$ cat src/rtl/ram_resp_pkg.sv
// Shared types and elaboration helpers for the RAM fill responder.
package ram_resp_pkg;

    typedef enum logic [1:0] {
        IDLE   = 2'd0,
        PTR    = 2'd1,
        ACCESS = 2'd2,
        DONE   = 2'd3
    } respState;

    // Smallest legal access latency; zero would leave no cycle to drive the port.
    localparam int unsigned minLatency = 1;

    function automatic bit latencyValid(input int unsigned lat);
        return lat >= minLatency;
    endfunction

    // Counter width needed to hold values 0..lat.
    function automatic int cntWidth(input int unsigned lat);
        return (lat == 0) ? 1 : $clog2(lat + 1);
    endfunction

endpackage

$ cat src/rtl/ram_fill_responder_ram_array.sv
// Single-port storage: synchronous write, combinational read on the shared address.
module ram_array #(
    parameter int unsigned ramWidth = 8,
    parameter int unsigned addrSize = 8
) (
    input  logic                clk,
    input  logic                we,
    input  logic [addrSize-1:0] addr,
    input  logic [ramWidth-1:0] din,
    output logic [ramWidth-1:0] readDataC
);

    localparam int unsigned depth = 2 ** addrSize;

    logic [ramWidth-1:0] mem [depth];

    always_ff @(posedge clk) begin
        if (we) begin
            mem[addr] <= din;
        end
    end

    assign readDataC = mem[addr];

endmodule

$ cat src/rtl/ram_fill_responder.sv
// Memory-side responder for line fills and write-backs, with optional pointer indirection.
module ram_fill_responder
    import ram_resp_pkg::*;
#(
    parameter int unsigned ramWidth      = 8,
    parameter int unsigned addrSize      = 8,
    parameter int unsigned accessLatency = 2
) (
    input  logic                clk,
    input  logic                clr,
    input  logic                reqValid,
    input  logic                reqWrite,
    input  logic                isIndirect,
    input  logic [addrSize-1:0] reqAddr,
    input  logic [ramWidth-1:0] dataIn,
    output logic                busy,
    output logic                dataReady,
    output logic [ramWidth-1:0] dataOut
);

    if (!latencyValid(accessLatency)) begin : gBadLatency
        $error("ram_fill_responder: accessLatency must be at least 1");
    end

    localparam int unsigned cntW = cntWidth(accessLatency);
    localparam logic [cntW-1:0] cntLoad = cntW'(accessLatency - 1);

    respState            state;
    logic [cntW-1:0]     cnt;
    logic [addrSize-1:0] capAddr;
    logic [addrSize-1:0] effAddr;
    logic [ramWidth-1:0] capData;
    logic                capWrite;

    logic [addrSize-1:0] ramAddr;
    logic [ramWidth-1:0] ramData;
    logic [addrSize-1:0] ptrAddr;
    logic                ramWe;

    // PTR reads the pointer cell; ACCESS reads or writes the effective address.
    assign ramAddr = (state == PTR) ? capAddr : effAddr;
    assign ptrAddr = addrSize'(ramData);
    assign ramWe   = (state == ACCESS) && (cnt == '0) && capWrite;

    ram_array #(
        .ramWidth(ramWidth),
        .addrSize(addrSize)
    ) uArray (
        .clk      (clk),
        .we       (ramWe),
        .addr     (ramAddr),
        .din      (capData),
        .readDataC(ramData)
    );

    always_ff @(posedge clk or posedge clr) begin
        if (clr) begin
            state     <= IDLE;
            cnt       <= '0;
            capAddr   <= '0;
            effAddr   <= '0;
            capData   <= '0;
            capWrite  <= 1'b0;
            busy      <= 1'b0;
            dataReady <= 1'b0;
            dataOut   <= '0;
        end else begin
            dataReady <= 1'b0;
            case (state)
                IDLE: begin
                    busy <= 1'b0;
                    if (reqValid) begin
                        capAddr  <= reqAddr;
                        effAddr  <= reqAddr;
                        capData  <= dataIn;
                        capWrite <= reqWrite;
                        cnt      <= cntLoad;
                        busy     <= 1'b1;
                        state    <= isIndirect ? PTR : ACCESS;
                    end
                end
                PTR: begin
                    if (cnt == '0) begin
                        effAddr <= ptrAddr;
                        cnt     <= cntLoad;
                        state   <= ACCESS;
                    end else begin
                        cnt <= cnt - cntW'(1);
                    end
                end
                ACCESS: begin
                    if (cnt == '0) begin
                        if (!capWrite) begin
                            dataOut <= ramData;
                        end
                        dataReady <= 1'b1;
                        state     <= DONE;
                    end else begin
                        cnt <= cnt - cntW'(1);
                    end
                end
                DONE: begin
                    busy  <= 1'b0;
                    state <= IDLE;
                end
                default: state <= IDLE;
            endcase
        end
    end

endmodule

$ cat config.mk
export PLATFORM = ihp-sg13g2
export DESIGN_NAME = ram_fill_responder
export DESIGN_NICKNAME = d
export VERILOG_FILES = /design/src/rtl/ram_resp_pkg.sv /design/src/rtl/ram_fill_responder_ram_array.sv /design/src/rtl/ram_fill_responder.sv
export SDC_FILE = /design/constraint.sdc
export NUM_CORES = 2
export LEC_CHECK = 0
export BUFFER_PORTS_ARGS = -buffer_cell sg13g2_buf_4
export CORE_AREA = 18 18 614 617
export DETAILED_ROUTE_END_ITERATION = 7
export DIE_AREA = 0 0 632 635
export PLACE_DENSITY = 0.74
export SLEW_MARGIN = 0
export SYNTH_ARGS = -nofsm -noshare
export SYNTH_HDL_FRONTEND = slang
export SYNTH_SLANG_ARGS = --single-unit
$ cat constraint.sdc
create_clock -name clk -period 2 [get_ports clk]
set_clock_uncertainty 0.1 [all_clocks]
set_input_delay 0 -clock clk [delete_from_list [all_inputs] [get_ports clk]]
set_output_delay 0 -clock clk [all_outputs]
set_load 0.02 [all_outputs]
### After elaboration in Yosys (flattened, before gate mapping)

Memories as Yosys holds them, arrays and structs flattened.
Index checks and enable logic that the tools add are counted.

* logic and storage cells: 50
* output and inout port bits: 10
* RAM bits: 2048
* memories: 1
* register bits: 39

Memories
* uArray.mem: words 256, width 8, read ports 1, clocked after memory_dff 0, write ports 1, line ram_fill_responder_ram_array.sv:15 `logic [ramWidth-1:0] mem [depth];`

* bitwise operators: 1
* add/sub/neg operators: 1
* reduce and logical (&&, ||, !) cells: 12
* mux-type cells: 19
* equal/unequal tests: 7

Operators with widths (number)
* $mux W8: 3
* $pmux W8 S2: 1
* $mux W2: 7
* $reduce_and A3 Y1: 4
* $pmux W2 S4: 1
* $pmux W2 S3: 1
* $mux W1: 5
* $eq A2 B2 Y1 const B: 2
* $logic_not A2 Y1: 2
* $ne A2 B1 Y1 const B: 2
* $ne A2 B2 Y1 const B: 2
* $reduce_bool A2 Y1: 2
* $reduce_bool A3 Y1: 1
* $eq A2 B1 Y1 const B: 1
* $logic_and A1 B1 Y1: 2
* $pmux W1 S2: 1
* $reduce_and A2 Y1: 1
* $sub A2 B1 Y2 const B: 1
* $not A1 Y1: 1

### Logic depth before layout (Yosys ltp)

* word-level depth: 5
* depth in mapped cells: 15
* mapped depth without buffers: 9

### Cells and area by module

A second synthesis with hierarchy kept.

* cells, all modules: 6100
* area total of the unflattened synthesis: 180369.0 µm²

By module, submodules not included
* ram_array: seq. area each 100329.1 µm², cells an instance 5972, area an instance 177159.3 µm², instances 1
* ram_fill_responder: seq. area each 1910.6 µm², cells an instance 128, area an instance 3209.6 µm², instances 1

### Worst setup path after synthesis

Ideal clock, no wire load.

* path kind: flip-flop to flip-flop
* start point: register state[1]
* end point: register dataOut[6]
* arrival: 1.628 ns
* slack: 0.144 ns
* stages on the path, launching flop included: 16
* buffers on the path: 6
* data required time: 1.772 ns
* cell sequence: dfrbpq_1 buf_8 nand2b_2 buf_8 mux2_1 buf_4 buf_16 buf_16 buf_8 a22oi_1 a21oi_1 or4_1 a22oi_1 nand4_1 nor3_2 a21oi_1

* cells in the longest elaborated chain, start to end: 3
* elaborated cells between the ends (all ways): 5
* those cells by class: eq/ne: 2; mux: 1; reduce/logical: 1; memory: 1

Ends and longest elaborated chain
* start: declaration: line ram_fill_responder.sv:28 `respState state;`
* start signal: assignment: line ram_fill_responder.sv:79 `state <= isIndirect ? PTR : ACCESS;`
* $eq A2 B1 Y1: line ram_fill_responder.sv:41 `assign ramAddr = (state == PTR) ? capAddr : effAddr;`
* $mux W8: line ram_fill_responder.sv:41
* $mem_v2 Z256 W8
* end signal: assignment: line ram_fill_responder.sv:94 `dataOut <= ramData;`
* end: declaration: line ram_fill_responder.sv:18 `output logic [ramWidth-1:0] dataOut`

Parallel ways exist; a longest one is shown, timed or not.
A chain may end at the register's enable or synchronous reset.

### Final worst setup path

* start point: register state[1]
* end point: register dataOut[2]

Same word-level chain as after synthesis.

==> reports/results.ini <==
[floorplan]
die_h_um=635
tap_cells=0
start_util_pct=48.7
io_pins=31
core_mm2=0.356
dieArea_mm2=0.401
die_w_um=632
rows=158

[setup_path]
cpMostUsedCell=buf_8
crit_fanout=8
arrival_ns=2.77
worst_setup_path_end_kind=flip-flop
r2r_slack_ns=-0.55
cp_slowest_cell=or4_1
crit_path_cell_trace=nand2b_2 -> buf_1 -> buf_8 -> nand3_1 -> and2_2 -> buf_4 -> buf_8 -> buf_8 -> a21oi_2 -> or4_1 -> a22oi_1 -> nand4_1 -> nor3_2 -> a21oi_1
cp_slowest_stage_delay_ns=0.36
worstPathRequired_ns=2.22
worst-setup-path-type=reg -> reg
cp-start-kind=flip-flop

[finish]
drive_above_1_share_pct=14.3
final_common_cell=dfrbpq_1
final_cell_mix=2086 x dfrbpq_1, 2065 x mux2_1, 2048 x tiehi
postLayoutCoreUtil_pct=61.1
area_delta_synth_final_pct=25.4
final_nets=10500
diodes=0
stdcell_area_mm2=0.217

[route]
first_pass_iters=7
drt-initial-drc-count=4720
drc=0
viasPerCell=6.52
antenna_left=0
via_count=68300
wl_per_cell_um=38.0
totalWireLength_um=398000

[yosys]
synthesis.area_mm2=0.173
yosysUniqueCellTypes=32
yosysSeqAreaShare_pct=59.0
ys.flop_type=dfrbpq_1
ys_ff_latch=2087
synthCells=7242
yosys_warnings=1
synth.avg_cell_area_um2=23.9

[run_status]
violations=fanout limit, setup timing
status=complete, but fails checks

[timing]
setup_viol=1671
fin_ws_ns=-0.553
max_freq_mhz=392
drv_fanout=1
max_slew_margin_pct=76.0
slew_viol_final=0
worst_hold_slack_ns=0.0617
finalCritPeriodShare_pct=128
hold_viol=0
tightestPinTransition_ns=0.601
min_period_ns=2.55
rsz0062_at_grt=yes

[placed_design]
io_buffers=30
dpl.hpwl_um=298000
place_area_mm2=0.198
gp_congestion=0.503
pre_cts_ws_ns=-0.730

[power_and_ir_drop]
seqPwrFrac_pct=46.9
power_mw=131
internal_power_mw=98.0
p_clk_share_pct=29.8
p_sw_share_pct=25.1
power_leakage_nw=10500
powerDensity_mw_per_mm2=602
p_comb_share_pct=23.3
ir_drop_v=0.0167
power.switching_mw=32.8

[clock_network]
clk_latency_ns=0.46
cts_root_buffer=buf_16
cts_tree=done
cts_sinks=2087
cts_buffers=342
clkTransAtPathRegs_ns=0.03
cts_htree_levels=6
cts_buffer_depth=4

[global_routing]
overflow=0
grt_util_all_layers_pct=12.3
grt_pass1_vias=70300
grt_util_metal4_pct=0.814
antenna_found_initial=2
grt_max_degree=17
use_metal3_pct=19.6
grtUsagemetal2_pct=29.7
busiest_layer=Metal2
grt_first_pass_wirelength_um=576000

[job]
cap_violations=0

[hold_path]
hp-class=in -> async

==> layer usage <==
layer	wire, um	share of wire (%)
Metal4	20800	5.2
Metal2	204000	51
Metal3	173000	43
Metal5	311	0.078
==> kinds of logic (layout without fill, tap and decap cells) <==
logic type	after synthesis	after routing	synth area share, %
AO/OA/AOI/OAI	1654	1654	9.80
XOR/XNOR	1	1	0.00838
buffers and inverters	922	2114	6.66
flip-flops	2087	2087	59.0
multiplexers	2068	2068	21.7
other	1	2048	0.00419
AND/OR/NAND/NOR	509	509	2.81
==> state kept, by name, indices dropped and copies added, names as in the netlist <==
signal and count:
effAddr 8, dataOut 8, uArray.mem 2048, state 2, busy 1, capData 8, dataReady 1, capAddr 8
cnt 2, capWrite 1
==> power by group through the flow <==
| stage | clock, mW | combinational [mW] | sequential [mW] |
|---|---|---|---|
| finish | 39.0 | 30.5 | 61.3 |
| global route | 40.4 | 32.2 | 61.5 |
| CTS | 38.9 | 28.1 | 61.3 |
| detailed placement | 0 | 27.0 | 61.8 |
| global placement | 0 | 26.5 | 61.7 |
| floorplan | 0 | 15.0 | 61.0 |
==> worst max-delay path, delay by kind of cell (launching register included) <==
| kind | cells | cell delay [ns] |
|---|---|---|
| buf+inv | 5 | 0.58 |
| compound gates | 3 | 0.41 |
| flops | 1 | 0.17 |
| simple gates | 6 | 1.14 |
==> per-stage QoR <==
step                      std cells  setup TNS, ns
after CTS                     10500        -411.51
after detailed placement      10000        -344.08
after global placement        10000        -304.97
after floorplan                9289              0
final                         10500        -146.68
after global routing          10500        -410.31
==> worst paths after layout <==
path | startpoint | end | cells after the start
min in group clk | reqAddr[0] | effAddr[0] | 4
max in group asynchronous | clr | capAddr[7] | 4
hold reg to reg | cnt[1] | cnt[1] | 2
hold / removal | clr | state[1] | 2
setup reg to reg | state[1] | dataOut[2] | 14
setup / recovery | state[1] | dataOut[2] | 14
==> cell usage after synthesis (3+ instances only) <==
cell | n | share of area, %
buf_8 | 84 | 1.1
buf_1 | 272 | 1.1
nand4_1 | 6 | 0.038
buf_2 | 165 | 0.86
buf_4 | 382 | 3.2
nor4_2 | 3 | 0.038
o21ai_1 | 15 | 0.079
nor3_2 | 5 | 0.047
buf_16 | 11 | 0.29
nor2_1 | 46 | 0.19
nand3_1 | 7 | 0.037
dfrbpq_1 | 2087 | 59
nand2b_1 | 6 | 0.031
or4_1 | 128 | 1.1
a22oi_1 | 1095 | 6.9
nand2_2 | 4 | 0.025
nand2_1 | 268 | 1.1
nor3_1 | 10 | 0.052
inv_1 | 8 | 0.025
a21oi_1 | 541 | 2.8
nor2b_1 | 15 | 0.079
and2_1 | 5 | 0.026
mux2_1 | 2068 | 22
==> final cells by class <==
type	count	area, um2
Clock buffer	357	16200
Clock inverter	1	5.44
Fill cell	16200	139000
Inverter	8	45.4
Multi-Input combinational cell	4232	59800
Sequential cell	2087	102000
Tie cell	2048	14900
Timing Repair Buffer	1748	24000
==> what timing repair did <==
action / in CTS / in global routing
pin swaps: 58 / 137
hold endpoints to repair: 30 / 0
resized for setup: 88 / 216
setup buffers: 15 / 33
endpoints found under the setup margin: 2064 / 2065
hold buffers: 42 / 0
Note: power is estimated with default switching activity, not from simulation.
